$ cat src/rtl/nn_mem_arbiter_pkg.sv
// nn_mem_arb_pkg
// Shared types and sizing constants for the block-memory arbiter.
//   req_id_t     : requester identity, also the bit position in grant/request vectors
//   arb_state_t  : arbiter FSM states
//   MEM_DATA_W   : memory word width
//   MEM_ADDR_W   : memory word address width
//   NODE_BURST_LEN : words per node-vector burst (power of two)
package nn_mem_arb_pkg;

    localparam int MEM_DATA_W     = 16;
    localparam int MEM_ADDR_W     = 11;
    localparam int NODE_BURST_LEN = 16;

    typedef enum logic [1:0] {
        REQ_INSTR = 2'd0,
        REQ_DATA  = 2'd1,
        REQ_NODE  = 2'd2
    } req_id_t;

    typedef enum logic {
        ARB_IDLE  = 1'b0,
        ARB_BURST = 1'b1
    } arb_state_t;

endpackage

$ cat src/rtl/nn_mem_arbiter_if.sv
// nn_mem_arbiter_if
// Bundles the three requester ports and the memory macro port of the arbiter.
//   master modport : requester/memory side (drives requests and mem_rdata)
//   slave modport  : arbiter side (drives grants, read returns and mem_* controls)
interface nn_mem_arbiter_if
    import nn_mem_arb_pkg::*;
#(
    parameter int DATA_W = MEM_DATA_W,
    parameter int ADDR_W = MEM_ADDR_W
) ();

    logic              instr_req;
    logic [ADDR_W-1:0] instr_addr;
    logic              instr_gnt;
    logic              instr_rvalid;
    logic [DATA_W-1:0] instr_rdata;

    logic              data_req;
    logic              data_we;
    logic [ADDR_W-1:0] data_addr;
    logic [DATA_W-1:0] data_wdata;
    logic              data_gnt;
    logic              data_rvalid;
    logic [DATA_W-1:0] data_rdata;

    logic              node_req;
    logic [ADDR_W-1:0] node_addr;
    logic              node_gnt;
    logic              node_rvalid;
    logic [DATA_W-1:0] node_rdata;
    logic [3:0]        node_idx;
    logic              node_done;

    logic              mem_en;
    logic              mem_we;
    logic [ADDR_W-1:0] mem_addr;
    logic [DATA_W-1:0] mem_wdata;
    logic [DATA_W-1:0] mem_rdata;

    modport master (
        output instr_req, instr_addr,
        input  instr_gnt, instr_rvalid, instr_rdata,
        output data_req, data_we, data_addr, data_wdata,
        input  data_gnt, data_rvalid, data_rdata,
        output node_req, node_addr,
        input  node_gnt, node_rvalid, node_rdata, node_idx, node_done,
        input  mem_en, mem_we, mem_addr, mem_wdata,
        output mem_rdata
    );

    modport slave (
        input  instr_req, instr_addr,
        output instr_gnt, instr_rvalid, instr_rdata,
        input  data_req, data_we, data_addr, data_wdata,
        output data_gnt, data_rvalid, data_rdata,
        input  node_req, node_addr,
        output node_gnt, node_rvalid, node_rdata, node_idx, node_done,
        output mem_en, mem_we, mem_addr, mem_wdata,
        input  mem_rdata
    );

endinterface

$ cat src/rtl/nn_mem_arbiter_rr_arbiter3.sv
// rr_arbiter3
// Three-way rotating-priority arbiter. The most recently granted requester
// drops to lowest priority while the other two keep their relative order.
//   clk, rst : clock, asynchronous active-low reset (order instr > data > node)
//   req      : request vector, bit index = req_id_t
//   update   : allow the priority order to change on this cycle's grant
//   gnt      : one-hot grant, combinational from req and the stored order
module rr_arbiter3
    import nn_mem_arb_pkg::*;
(
    input  logic       clk,
    input  logic       rst,
    input  logic [2:0] req,
    input  logic       update,
    output logic [2:0] gnt
);

    // Pairwise precedence bits: a bit set means the first-named requester
    // currently outranks the second. Three bits fully describe the order.
    logic instrOverData;
    logic instrOverNode;
    logic dataOverNode;

    // A requester wins when it beats every other requester that is asking.
    always_comb begin
        gnt            = '0;
        gnt[REQ_INSTR] = req[REQ_INSTR]
                       & (~req[REQ_DATA] | instrOverData)
                       & (~req[REQ_NODE] | instrOverNode);
        gnt[REQ_DATA]  = req[REQ_DATA]
                       & (~req[REQ_INSTR] | ~instrOverData)
                       & (~req[REQ_NODE]  | dataOverNode);
        gnt[REQ_NODE]  = req[REQ_NODE]
                       & (~req[REQ_INSTR] | ~instrOverNode)
                       & (~req[REQ_DATA]  | ~dataOverNode);
    end

    // Demote the winner below both others; the untouched pair keeps its bit,
    // which is what preserves the losers' relative order.
    always_ff @(posedge clk or negedge rst) begin
        if (!rst) begin
            instrOverData <= 1'b1;
            instrOverNode <= 1'b1;
            dataOverNode  <= 1'b1;
        end else if (update) begin
            if (gnt[REQ_INSTR]) begin
                instrOverData <= 1'b0;
                instrOverNode <= 1'b0;
            end else if (gnt[REQ_DATA]) begin
                instrOverData <= 1'b1;
                dataOverNode  <= 1'b0;
            end else if (gnt[REQ_NODE]) begin
                instrOverNode <= 1'b1;
                dataOverNode  <= 1'b1;
            end
        end
    end

endmodule

$ cat src/rtl/nn_mem_arbiter.sv
// nn_mem_arbiter
// Shares the single port of the 2048 x 16 block memory between instruction
// fetch, data load/store and 16-word node-vector bursts.
//   clk : clock
//   rst : asynchronous active-low reset
//   bus : nn_mem_arbiter_if.slave -- requester handshakes (req/gnt/rvalid/rdata),
//         node burst outputs (node_idx, node_done) and the memory port (mem_*)
module nn_mem_arbiter
    import nn_mem_arb_pkg::*;
#(
    parameter int DATA_W    = MEM_DATA_W,
    parameter int ADDR_W    = MEM_ADDR_W,
    parameter int BURST_LEN = NODE_BURST_LEN
) (
    input  logic               clk,
    input  logic               rst,
    nn_mem_arbiter_if.slave    bus
);

    localparam int CNT_W = $clog2(BURST_LEN);

    arb_state_t        state;
    arb_state_t        stateNext;
    logic [CNT_W-1:0]  beatCnt;
    logic [CNT_W-1:0]  beatCntNext;
    logic [ADDR_W-1:0] burstBase;
    logic [ADDR_W-1:0] burstBaseNext;

    logic              portFree;
    logic              lastBeat;
    logic [2:0]        arbReq;
    logic [2:0]        arbGnt;

    logic              rvInstr;
    logic              rvData;
    logic              rvNode;
    logic [CNT_W-1:0]  rvIdx;
    logic              rvDone;

    // Grants are only possible in IDLE; rst is folded in so that every output
    // drops to zero the moment reset is asserted, even with requests pending.
    assign portFree = (state == ARB_IDLE) && rst;
    assign arbReq   = portFree ? {bus.node_req, bus.data_req, bus.instr_req} : 3'b000;
    assign lastBeat = (beatCnt == CNT_W'(BURST_LEN - 1));

    rr_arbiter3 uArbiter (
        .clk    (clk),
        .rst    (rst),
        .req    (arbReq),
        .update (portFree),
        .gnt    (arbGnt)
    );

    assign bus.instr_gnt = arbGnt[REQ_INSTR];
    assign bus.data_gnt  = arbGnt[REQ_DATA];
    assign bus.node_gnt  = arbGnt[REQ_NODE];

    // Next-state and memory-port drive. A node grant issues beat 0 directly and
    // hands the remaining beats to BURST; the counter wraps to 0 after the last
    // beat so IDLE arbitration resumes immediately.
    always_comb begin
        stateNext     = state;
        beatCntNext   = beatCnt;
        burstBaseNext = burstBase;
        bus.mem_en    = 1'b0;
        bus.mem_we    = 1'b0;
        bus.mem_addr  = '0;
        bus.mem_wdata = '0;
        case (state)
            ARB_IDLE: begin
                if (arbGnt[REQ_INSTR]) begin
                    bus.mem_en   = 1'b1;
                    bus.mem_addr = bus.instr_addr;
                end else if (arbGnt[REQ_DATA]) begin
                    bus.mem_en    = 1'b1;
                    bus.mem_we    = bus.data_we;
                    bus.mem_addr  = bus.data_addr;
                    bus.mem_wdata = bus.data_wdata;
                end else if (arbGnt[REQ_NODE]) begin
                    bus.mem_en    = 1'b1;
                    bus.mem_addr  = bus.node_addr;
                    stateNext     = ARB_BURST;
                    beatCntNext   = CNT_W'(1);
                    burstBaseNext = bus.node_addr;
                end
            end
            ARB_BURST: begin
                bus.mem_en   = 1'b1;
                bus.mem_addr = burstBase + ADDR_W'(beatCnt);
                beatCntNext  = beatCnt + CNT_W'(1);
                if (lastBeat) begin
                    stateNext = ARB_IDLE;
                end
            end
            default: begin
                stateNext = ARB_IDLE;
            end
        endcase
    end

    always_ff @(posedge clk or negedge rst) begin
        if (!rst) begin
            state     <= ARB_IDLE;
            beatCnt   <= '0;
            burstBase <= '0;
        end else begin
            state     <= stateNext;
            beatCnt   <= beatCntNext;
            burstBase <= burstBaseNext;
        end
    end

    // Read-return pipeline: one flag per requester tracks who owns the word the
    // memory presents next cycle. Writes never return data.
    always_ff @(posedge clk or negedge rst) begin
        if (!rst) begin
            rvInstr <= 1'b0;
            rvData  <= 1'b0;
            rvNode  <= 1'b0;
            rvIdx   <= '0;
            rvDone  <= 1'b0;
        end else begin
            rvInstr <= bus.instr_gnt;
            rvData  <= bus.data_gnt & ~bus.data_we;
            rvNode  <= bus.node_gnt | (state == ARB_BURST);
            rvIdx   <= (state == ARB_BURST) ? beatCnt : '0;
            rvDone  <= (state == ARB_BURST) && lastBeat;
        end
    end

    assign bus.instr_rvalid = rvInstr;
    assign bus.instr_rdata  = rvInstr ? bus.mem_rdata : '0;
    assign bus.data_rvalid  = rvData;
    assign bus.data_rdata   = rvData ? bus.mem_rdata : '0;
    assign bus.node_rvalid  = rvNode;
    assign bus.node_rdata   = rvNode ? bus.mem_rdata : '0;
    assign bus.node_idx     = rvIdx;
    assign bus.node_done    = rvDone;

endmodule

$ cat src/flat_wrapper.sv
// flat-port wrapper written by rule: the top's interface ports become plain ports
module nn_mem_arbiter_flat import nn_mem_arb_pkg::*;
#(
    parameter int DATA_W    = MEM_DATA_W,
    parameter int ADDR_W    = MEM_ADDR_W,
    parameter int BURST_LEN = NODE_BURST_LEN
)
  (clk, rst, bus_instr_req, bus_instr_addr, bus_instr_gnt, bus_instr_rvalid, bus_instr_rdata, bus_data_req, bus_data_we, bus_data_addr, bus_data_wdata, bus_data_gnt, bus_data_rvalid, bus_data_rdata, bus_node_req, bus_node_addr, bus_node_gnt, bus_node_rvalid, bus_node_rdata, bus_node_idx, bus_node_done, bus_mem_en, bus_mem_we, bus_mem_addr, bus_mem_wdata, bus_mem_rdata);
  nn_mem_arbiter_if #(.DATA_W(DATA_W), .ADDR_W(ADDR_W)) bus_i ();
  input  logic clk;
  input  logic rst;
  input wire logic [$bits(bus_i.instr_req)-1:0] bus_instr_req;
  input wire logic [$bits(bus_i.instr_addr)-1:0] bus_instr_addr;
  output wire logic [$bits(bus_i.instr_gnt)-1:0] bus_instr_gnt;
  output wire logic [$bits(bus_i.instr_rvalid)-1:0] bus_instr_rvalid;
  output wire logic [$bits(bus_i.instr_rdata)-1:0] bus_instr_rdata;
  input wire logic [$bits(bus_i.data_req)-1:0] bus_data_req;
  input wire logic [$bits(bus_i.data_we)-1:0] bus_data_we;
  input wire logic [$bits(bus_i.data_addr)-1:0] bus_data_addr;
  input wire logic [$bits(bus_i.data_wdata)-1:0] bus_data_wdata;
  output wire logic [$bits(bus_i.data_gnt)-1:0] bus_data_gnt;
  output wire logic [$bits(bus_i.data_rvalid)-1:0] bus_data_rvalid;
  output wire logic [$bits(bus_i.data_rdata)-1:0] bus_data_rdata;
  input wire logic [$bits(bus_i.node_req)-1:0] bus_node_req;
  input wire logic [$bits(bus_i.node_addr)-1:0] bus_node_addr;
  output wire logic [$bits(bus_i.node_gnt)-1:0] bus_node_gnt;
  output wire logic [$bits(bus_i.node_rvalid)-1:0] bus_node_rvalid;
  output wire logic [$bits(bus_i.node_rdata)-1:0] bus_node_rdata;
  output wire logic [$bits(bus_i.node_idx)-1:0] bus_node_idx;
  output wire logic [$bits(bus_i.node_done)-1:0] bus_node_done;
  output wire logic [$bits(bus_i.mem_en)-1:0] bus_mem_en;
  output wire logic [$bits(bus_i.mem_we)-1:0] bus_mem_we;
  output wire logic [$bits(bus_i.mem_addr)-1:0] bus_mem_addr;
  output wire logic [$bits(bus_i.mem_wdata)-1:0] bus_mem_wdata;
  input wire logic [$bits(bus_i.mem_rdata)-1:0] bus_mem_rdata;
  assign bus_i.instr_req = bus_instr_req;
  assign bus_i.instr_addr = bus_instr_addr;
  assign bus_instr_gnt = bus_i.instr_gnt;
  assign bus_instr_rvalid = bus_i.instr_rvalid;
  assign bus_instr_rdata = bus_i.instr_rdata;
  assign bus_i.data_req = bus_data_req;
  assign bus_i.data_we = bus_data_we;
  assign bus_i.data_addr = bus_data_addr;
  assign bus_i.data_wdata = bus_data_wdata;
  assign bus_data_gnt = bus_i.data_gnt;
  assign bus_data_rvalid = bus_i.data_rvalid;
  assign bus_data_rdata = bus_i.data_rdata;
  assign bus_i.node_req = bus_node_req;
  assign bus_i.node_addr = bus_node_addr;
  assign bus_node_gnt = bus_i.node_gnt;
  assign bus_node_rvalid = bus_i.node_rvalid;
  assign bus_node_rdata = bus_i.node_rdata;
  assign bus_node_idx = bus_i.node_idx;
  assign bus_node_done = bus_i.node_done;
  assign bus_mem_en = bus_i.mem_en;
  assign bus_mem_we = bus_i.mem_we;
  assign bus_mem_addr = bus_i.mem_addr;
  assign bus_mem_wdata = bus_i.mem_wdata;
  assign bus_i.mem_rdata = bus_mem_rdata;
  nn_mem_arbiter #(.DATA_W(DATA_W), .ADDR_W(ADDR_W), .BURST_LEN(BURST_LEN)) u_core (.clk(clk), .rst(rst), .bus(bus_i));
endmodule
$ cat config.mk
export PLATFORM = asap7
export DESIGN_NAME = nn_mem_arbiter_flat
export DESIGN_NICKNAME = d
export VERILOG_FILES = /design/src/rtl/nn_mem_arbiter_pkg.sv /design/src/rtl/nn_mem_arbiter_if.sv /design/src/rtl/nn_mem_arbiter_rr_arbiter3.sv /design/src/rtl/nn_mem_arbiter.sv /design/src/flat_wrapper.sv
export SDC_FILE = /design/constraint.sdc
export NUM_CORES = 1
export LEC_CHECK = 0
export ABC_AREA = 1
export BUFFER_PORTS_ARGS = -buffer_cell BUFx2_ASAP7_75t_R
export CAP_MARGIN = 20
export CORE_MARGIN = 1
export CORE_UTILIZATION = 35
export CORNER = WC
export DETAILED_ROUTE_END_ITERATION = 8
export PLACE_DENSITY_LB_ADDON = 0.3
export SLEW_MARGIN = 40
export SYNTH_ARGS = -nofsm -noshare
export SYNTH_HDL_FRONTEND = slang
export SYNTH_SLANG_ARGS = --single-unit
export TNS_END_PERCENT = 30
$ cat constraint.sdc
# times in ps, capacitances in fF
create_clock -name clk -period 1270 [get_ports clk]
set_input_delay 127 -clock clk [delete_from_list [all_inputs] [get_ports clk]]
set_output_delay 127 -clock clk [all_outputs]
set_load 5 [all_outputs]
==> results of run 1 <==
[power breakdown]
group / total [mW] / internal [mW] / leakage, nW / switching, mW
sequential: 0.0397 / 0.0315 / 62.0 / 0.00813
combinational: 0.109 / 0.0427 / 529 / 0.0653
clock: 0.0104 / 0.00452 / 7.07 / 0.00586
[Yosys cell counts]
master	instances
NOR3x2	1
INVx4	2
AND4x1	6
AOI22x1	5
BUFx3	2
AOI211x1	6
OA21x2	4
OR2x2	3
AND3x1	3
NOR2x2	2
AND2x2	35
NAND3x1	2
OR4x1	1
FAx1	1
OR3x1	2
AO21x1	19
BUFx12f	2
BUFx6f	1
INVx5	1
AO22x1	2
AOI21x1	5
BUFx2	9
TIEHIx1	1
AND2x4	1
NOR2x1	61
INVx2	1
NOR3x1	3
OAI21x1	13
XOR2x2	3
INVx1	46
DFFASRHQNx1	27
NAND2x2	1
NAND2x1	11
[worst reg2reg max path, stage by stage (launching register included)]
cell and delay, ps:
DFFASRHQNx1 100, BUFx2 76, AND2x4 68, NAND2x1 23
NOR2x1 18, BUFx2 46, BUFx6f 42, BUFx6f 39
INVx1 24, AO21x1 30
[how the worst max path moves through the flow]
stage                           end  depth (start not counted)              start  slack (ps)
finish              bus_mem_addr[2]                         10       u_core.state         542
global route        bus_mem_addr[6]                          9  u_core.beatCnt[0]         514
CTS                 bus_mem_addr[8]                          9       u_core.state         532
detailed placement  bus_mem_addr[8]                          9                rst         618
global placement    bus_mem_addr[7]                          9                rst         553
floorplan           bus_mem_addr[6]                          8  u_core.beatCnt[0]         699
[cells in the final DEF, fill, tap and decap left out, drive strengths merged]
| cell type | netlist | routed |
|---|---|---|
| NAND2 | 12 | 12 |
| DFFASRHQN | 27 | 27 |
| NOR2 | 63 | 63 |
| OA21 | 4 | 4 |
| AO22 | 2 | 2 |
| AOI22 | 5 | 5 |
| NAND3 | 2 | 2 |
| AOI21 | 5 | 5 |
| AOI211 | 6 | 6 |
| AND3 | 3 | 3 |
| FA | 1 | 1 |
| AO21 | 19 | 19 |
| AND2 | 36 | 36 |
| AND4 | 6 | 6 |
| XOR2 | 3 | 3 |
| OAI21 | 13 | 13 |
| OR2 | 3 | 3 |
| BUF | 14 | 171 |
| TIEHI | 1 | 27 |
| NOR3 | 4 | 4 |
| OR4 | 1 | 1 |
| OR3 | 2 | 2 |
| INV | 50 | 50 |
[cell type report]
type / instances / area share
Timing Repair Buffer: 167 / 0.2595
Multi-Input combinational cell: 190 / 0.4027
Tie cell: 27 / 0.02458
Clock buffer: 4 / 0.008801
Tap cell: 70 / 0.04249
Inverter: 50 / 0.04886
Sequential cell: 27 / 0.2131
[per-layer routing]
metal / track usage / routed length, um / vias to the layer above
M5: 0.01664 / 23 / 0
M4: 0.04443 / 162 / 27
M7: 0 / 0 / -
M1: - / - / 1208
M3: 0.1467 / 381 / 229
M2: 0.1833 / 353 / 1535
M6: 0 / 0 / 0
[logic make-up (layout without fill, tap and decap cells)]
logic type	after synthesis	after routing	synth area share
adder cells (fa/ha/maj)	1	1	0.006098
other	1	27	0.001307
buffers and inverters	64	221	0.1150
AND/OR/NAND/NOR	132	132	0.3720
XOR/XNOR	3	3	0.01437
flip-flops	27	27	0.3057
AO/OA/AOI/OAI	54	54	0.1855
[per-stage QoR]
| step | total power [mW] | area, sq um | hold slack [ps] | instances | setup slack (ps) |
|---|---|---|---|---|---|
| final | 0.1586 | 48.04 | 33.61 | 535 | 542.0 |
| after floorplan | 0.1264 | 34.61 | 81.83 | 308 | 698.8 |
| after detailed placement | 0.1494 | 47.33 | 85.81 | 529 | 618.4 |
| after global routing | 0.1652 | 48.04 | 29.48 | 535 | 513.8 |
| after CTS | 0.1594 | 47.75 | 32.79 | 533 | 531.9 |
| after global placement | 0.1487 | 47.04 | 85.78 | 527 | 552.9 |
==> flow_summary.yaml, run 1 <==
run_status:
  status: "finished clean"
global_routing:
  grt_pass1_vias: 2852
  gr-total-overflow: 0
  grt_max_degree: 33
  grt_usage: 0.07956
  grt_pass1_wl_mm: 1.430
drt:
  drc_errors: 0
  drtAntennaViolNets: 0
  via_per_inst: 5.606
  firstDrtPassIters: 3
  wl_per_cell_um: 1.720
  postRouteWirelength_um: 920
  drtIter0Drc: 45
  dr_total_vias: 2999
synth:
  ys_ff_latch: 27
  netlist_instances: 282
  synth_top_cell_by_area: "DFFASRHQNx1"
  ys_warn_count: 1
  synth_area_leaders: "DFFASRHQNx1 31%, NOR2x1 16%, AND2x2 9.1%"
  synth_top_area_share: 0.3057
  ys_seq_area_frac: 0.3057
  synth_area_sq_um: 33.48
  ys_types: 33
  avgSynthCellArea_sq_um: 0.1187
clock_network:
  ctsResizeCount: 0
  numCtsBuffers: 3
  clockBufferDepth: 2
  postCtsSetupBuffers: 0
  cts.sinks: 27
  holdBufCountCts: 0
  tritoncts: "done"
  cts.htree.levels: 1
  clk_latency_ps: 77
  cts-root-buf: "BUFx2"
  path_clk_slew_ps: 72
placement:
  place_congestion: 0.5603
  hpwl_um: 782.1
  port_buffers: 158
critical_path:
  endpoint_kind: "output port"
  cp_data_required_time_ps: 1143
  crit_fanout: 18
  timing.rr.end: "u_core.uArbiter.dataOverNode"
  r2r_slack_ps: 778
  worst_setup_path_start_kind: "flip-flop"
  worstRegToRegCells: 9
  critical_path.top_delay_family: "buffers and inverters"
  timing.critical_path.buf_inv: 5
  worst-setup-path-type: "flip-flop to output port"
  critPathArrivalTime_ps: 601
  path_common_cell: "BUFx2"
  cpPeakStageDelay_ps: 100
  r2r-start: "u_core.state"
  crit_chain: "BUFx2, AND2x4, NAND2x1, NOR2x1, BUFx2, BUFx6f, BUFx6f, AO21x1, OR2x2, BUFx2"
  cp_slowest_cell: "DFFASRHQNx1"
finish:
  seq_area_sq_um: 10.24
  syn_to_final_growth_pct: 43.51
  layout-drive-gt1-share: 0.4839
  largest_register: "u_core.burstBase"
  diodes: 0
  nNetsFinal: 538
  final_util: 0.5230
  fillCellCount: 519
  largest_reg_flops: 11
  multiInputGateArea_sq_um: 19.35
floorplanning:
  dieArea_sq_um: 138.7
  die-height_um: 11.78
  ios: 159
  fp-row-count: 35
  fp.dieW_um: 11.78
  initial_utilization: 0.3644
  core-area_sq_um: 91.85
sta:
  tightest_slew_ps: 146.5
  rsz0062_at_grt: "no"
  hold_viol: 0
  finalSetupViolations: 0
  fin_skew_ps: 9.023
  setup_tns_ps: 0
  relSlewSlack: 0.5423
  period_minus_slack_ps: 728.0
  fmax_mhz: 1374
  slew_viol_final: 0
  period_share: 0.5732
pwr:
  p_leak_nw: 597.7
  p_per_area_nw_per_um2: 3302
  ir_drop_mv: 0.8692
job:
  maxCapViolCount: 0
hold_path:
  hold_class: "primary input to async pin"
Power figures use the tool's default switching activity.
==> run 2: changes to the inputs <==
- clock period: 1270 -> 749 ps (I/O delays scaled with it)
==> flow_summary.yaml, run 2 (synthesized netlist as in run 1, its figures left out) <==
run_status:
  status: "finished clean"
drt:
  drt-m2-wl_um: 357
  via_per_inst: 5.576
  wl_per_cell_um: 1.675
  wl_m3_um: 349
  wl_m4_um: 170
  dr_total_vias: 2983
  drc_errors: 0
  postRouteWirelength_um: 896
  drtIter0Drc: 41
  drtAntennaViolNets: 0
  firstDrtPassIters: 2
sta:
  tightest_slew_ps: 147.3
  fin_skew_ps: 9.444
  hold_viol: 0
  fin_ws_ps: 79.98
  period_minus_slack_ps: 669.0
  relSlewSlack: 0.5397
  period_share: 0.8932
  fmax_mhz: 1495
  finalSetupViolations: 0
  whs_ps: 8.161
  setup_tns_ps: 0
  rsz0062_at_grt: "no"
  slew_viol_final: 0
critical_path:
  timing.rr.end: "u_core.uArbiter.dataOverNode"
  worst_setup_path_start_kind: "flip-flop"
  worstRegToRegCells: 6
  critPathArrivalTime_ps: 594
  cp_data_required_time_ps: 674
  crit_fanout: 8
  endpoint_kind: "output port"
  cp-startpoint: "u_core.beatCnt[0]"
  worst-setup-path-type: "flip-flop to output port"
  r2r_slack_ps: 311
  r2r-start: "u_core.state"
pwr:
  p_per_area_nw_per_um2: 5604
  ir_drop_mv: 1.740
  p_leak_nw: 587.1
floorplanning:
  initial_utilization: 0.3644
  dieArea_sq_um: 138.7
  fp.dieW_um: 11.78
  die-height_um: 11.78
  core-area_sq_um: 91.85
  fp-row-count: 35
  ios: 159
clock_network:
  path_clk_slew_ps: 72
  tritoncts: "done"
  clk_latency_ps: 78
  clockBufferDepth: 2
  cts.htree.levels: 1
  cts.sinks: 27
  ctsResizeCount: 0
  cts-root-buf: "BUFx2"
  numCtsBuffers: 3
finish:
  largest_reg_flops: 11
  final_cell_mix: "168 x BUFx2, 61 x NOR2x1, 46 x INVx1, 35 x AND2x2"
  stdcell_count: 535
  largest_register: "u_core.burstBase"
  diodes: 0
  nNetsFinal: 538
  syn_to_final_growth_pct: 43.07
  layout-drive-gt1-share: 0.4839
  fillCellCount: 510
  final_util: 0.5214
  final_common_cell: "BUFx2"
global_routing:
  grt_max_degree: 26
  grt_pass1_wl_mm: 1.377
  grt_pass1_vias: 2838
  gr-total-overflow: 0
  grt_usage: 0.07583
hold_path:
  hold_class: "primary input to async pin"
placement:
  port_buffers: 158
  hpwl_um: 771.3
  dpl_worst_slack_ps: 180.0
  place_congestion: 0.5599
  dp_cells: 530
job:
  maxCapViolCount: 0
[run 2: layer usage]
layer | global-route usage | share of wire | up-vias
M2 | 0.1803 | 0.40 | 1516
M6 | 0 | 0 | 0
M4 | 0.05408 | 0.19 | 28
M3 | 0.1302 | 0.39 | 231
M5 | 0.01059 | 0.021 | 0
M7 | 0 | 0 | -
M1 | - | - | 1208
[run 2: worst max path at each step]
stage,end,slack (ps),depth (start not counted)
finish,bus_mem_addr[6],80,9
global placement,bus_mem_addr[6],186,9
floorplan,bus_mem_addr[6],230,8
detailed placement,bus_mem_addr[6],180,9
CTS,bus_mem_addr[6],77,9
global route,bus_mem_addr[6],52,9
[run 2: what timing repair did]
item                                   4_1_cts  5_1_grt
hold buffers                                 1        0
setup buffers                                0        0
endpoints found under the hold margin        1        0
[run 2: critical path: stages, from the launching register on]
cell,delay [ps]
DFFASRHQNx1,132
OR2x2,52
INVx1,21
FAx1,50
AOI21x1,36
OAI21x1,52
NOR2x2,51
XOR2x2,60
OAI21x1,14
BUFx2,47
[run 2: metrics by stage]
stage / area (sq um) / total power, mW
6_report: 47.90 / 0.2684
5_1_grt: 47.90 / 0.2803
4_1_cts: 47.90 / 0.2707
3_5_place_dp: 47.40 / 0.2532
3_3_place_gp: 47.11 / 0.2519
2_1_floorplan: 34.61 / 0.2141
[run 2: final cells by class]
cell class,instances,area (sq um),share of cell area
Tap cell,70,2.041,0.04262
Timing Repair Buffer,167,12.32,0.2572
Sequential cell,27,10.24,0.2137
Clock buffer,4,0.4228,0.008828
Tie cell,27,1.181,0.02466
Inverter,50,2.347,0.04901
Multi-Input combinational cell,190,19.35,0.4040
[run 2: report_power, final]
group,internal (mW),switching (mW)
Combinational,0.0720,0.111
Sequential,0.0534,0.0139
Clock,0.00766,0.00984
Total,0.133,0.135
==> run 3: changes to the inputs <==
- GPL_TIMING_DRIVEN: default -> 0
==> flow_summary.yaml, run 3 (synthesized netlist as in run 1, its figures left out) <==
global_routing:
  gr-total-overflow: 0
  grt_usage: 0.07825
  grt_pass1_vias: 2859
  grt_max_degree: 18
  grt_pass1_wl_mm: 1.406
critical_path:
  worst-setup-path-type: "flip-flop to output port"
  crit_chain: "OR2x2, INVx1, FAx1, AOI21x1, OAI21x1, NOR2x2, XOR2x2, OAI21x1, BUFx2"
  endpoint_kind: "output port"
  critPathArrivalTime_ps: 607
  cp_data_required_time_ps: 674
  crit_fanout: 8
  cpPeakStageDelay_ps: 136
  path_common_cell: "OAI21x1"
  cp_slowest_cell: "DFFASRHQNx1"
  worst_setup_path_start_kind: "flip-flop"
finish:
  layout-drive-gt1-share: 0.4937
  fillCellCount: 518
  largest_register: "u_core.burstBase"
  nNetsFinal: 547
  largest_reg_flops: 11
  final_util: 0.5337
  stdcell_count: 544
  syn_to_final_growth_pct: 46.43
  final_common_cell: "BUFx2"
  final_cell_mix: "171 x BUFx2, 61 x NOR2x1, 46 x INVx1, 35 x AND2x2"
  diodes: 0
  seq_area_sq_um: 10.24
  multiInputGateArea_sq_um: 19.35
hold_path:
  hold_class: "primary input to flip-flop"
sta:
  finalSetupViolations: 0
  fin_skew_ps: 8.650
  hold_viol: 0
  slew_viol_final: 0
  fmax_mhz: 1466
  rsz0062_at_grt: "no"
  relSlewSlack: 0.6488
  period_share: 0.9107
  setup_tns_ps: 0
  period_minus_slack_ps: 682.1
  tightest_slew_ps: 112.4
  whs_ps: 10.21
floorplanning:
  fp-row-count: 35
  fp.dieW_um: 11.78
  initial_utilization: 0.3644
  die-height_um: 11.78
  core-area_sq_um: 91.85
  ios: 159
  dieArea_sq_um: 138.7
pwr:
  p_int_mw: 0.1340
  p_per_area_nw_per_um2: 5553
  combPwrFrac: 0.701
  ir_drop_mv: 1.542
  p_leak_nw: 620.0
  p_total_mw: 0.2722
  p_sw_mw: 0.1376
  seqPwrFrac: 0.241
  clkPwrFrac: 0.057
  switching_share: 0.5054
placement:
  place_congestion: 0.5515
  hpwl_um: 793.2
  dp_cells: 538
  port_buffers: 157
drt:
  drtIter0Drc: 27
  drc_errors: 0
  firstDrtPassIters: 2
  dr_total_vias: 3035
  drtAntennaViolNets: 0
  via_per_inst: 5.579
  wl_per_cell_um: 1.682
  postRouteWirelength_um: 915
clock_network:
  clk_latency_ps: 82
  numCtsBuffers: 3
  cts.sinks: 27
  path_clk_slew_ps: 80
  clockBufferDepth: 2
  cts-root-buf: "BUFx2"
  cts.htree.levels: 1
  tritoncts: "done"
  ctsResizeCount: 0
job:
  maxCapViolCount: 0
run_status:
  status: "finished clean"
-- run 3: cell count changes in the layout (fill, tap and decap cells not counted) --
cell	before	now
BUFx10	1	0
BUFx12f	0	2
BUFx2	168	171
BUFx3	0	2
BUFx6f	2	4
INVx6	0	1
-- run 3: area by class of cell --
type,instances,share of cell area
buffer,14,0.03064
clock buffer,3,0.004462
clock inverter,1,0.002380
inverter,50,0.04789
multi-input combinational,190,0.3947
sequential,27,0.2088
tap,70,0.04164
tie,27,0.02409
timing repair buffer,162,0.2454
-- run 3: timing repair --
action | in CTS | in global routing
hold buffers | 2 | 0
hold endpoints to repair | 10 | 0
setup buffers | 0 | 0
-- run 3: worst paths after layout --
path,startpoint,end,slack [ps],cells after the start
worst max register to register,u_core.state,u_core.burstBase[9],351,6
max in group asynchronous,rst,u_core.uArbiter.dataOverNode,658,4
worst min-delay path,bus_node_addr[1],u_core.burstBase[1],10,3
worst min register to register,u_core.burstBase[0],u_core.burstBase[0],83,1
min in group asynchronous,rst,u_core.burstBase[0],11,3
worst max-delay path,u_core.beatCnt[0],bus_mem_addr[6],67,9
-- run 3: metal layers --
layer	GRT usage	wire, um
M2	0.1827	351
M3	0.1364	358
M4	0.04765	176
M5	0.02027	30
M6	0	0
M7	0	0
-- run 3: power by group through the flow --
stage	combinational (mW)	clock, mW	sequential, mW
floorplan	0.149	0	0.0652
global placement	0.190	0	0.0664
detailed placement	0.192	0	0.0668
CTS	0.192	0.0158	0.0658
global route	0.199	0.0169	0.0672
finish	0.191	0.0156	0.0657
-- run 3: worst max-delay path, delay by kind of cell, from the launching register on --
kind / cells / cell delay [ps]
DFF: 1 / 136
AOI/OAI and AO/OA: 3 / 104
and+or+nand+nor: 2 / 103
buffers and inverters: 2 / 66
xor gates and xnor gates: 1 / 60
adders and majority gates: 1 / 51
-- run 3: metrics by stage --
stage	instance area (sq um)	setup slack, ps
2_1_floorplan	34.61	229.9
3_3_place_gp	48.10	177.9
3_5_place_dp	48.54	174.4
4_1_cts	49.02	63.84
5_1_grt	49.02	36.79
6_report	49.02	66.92
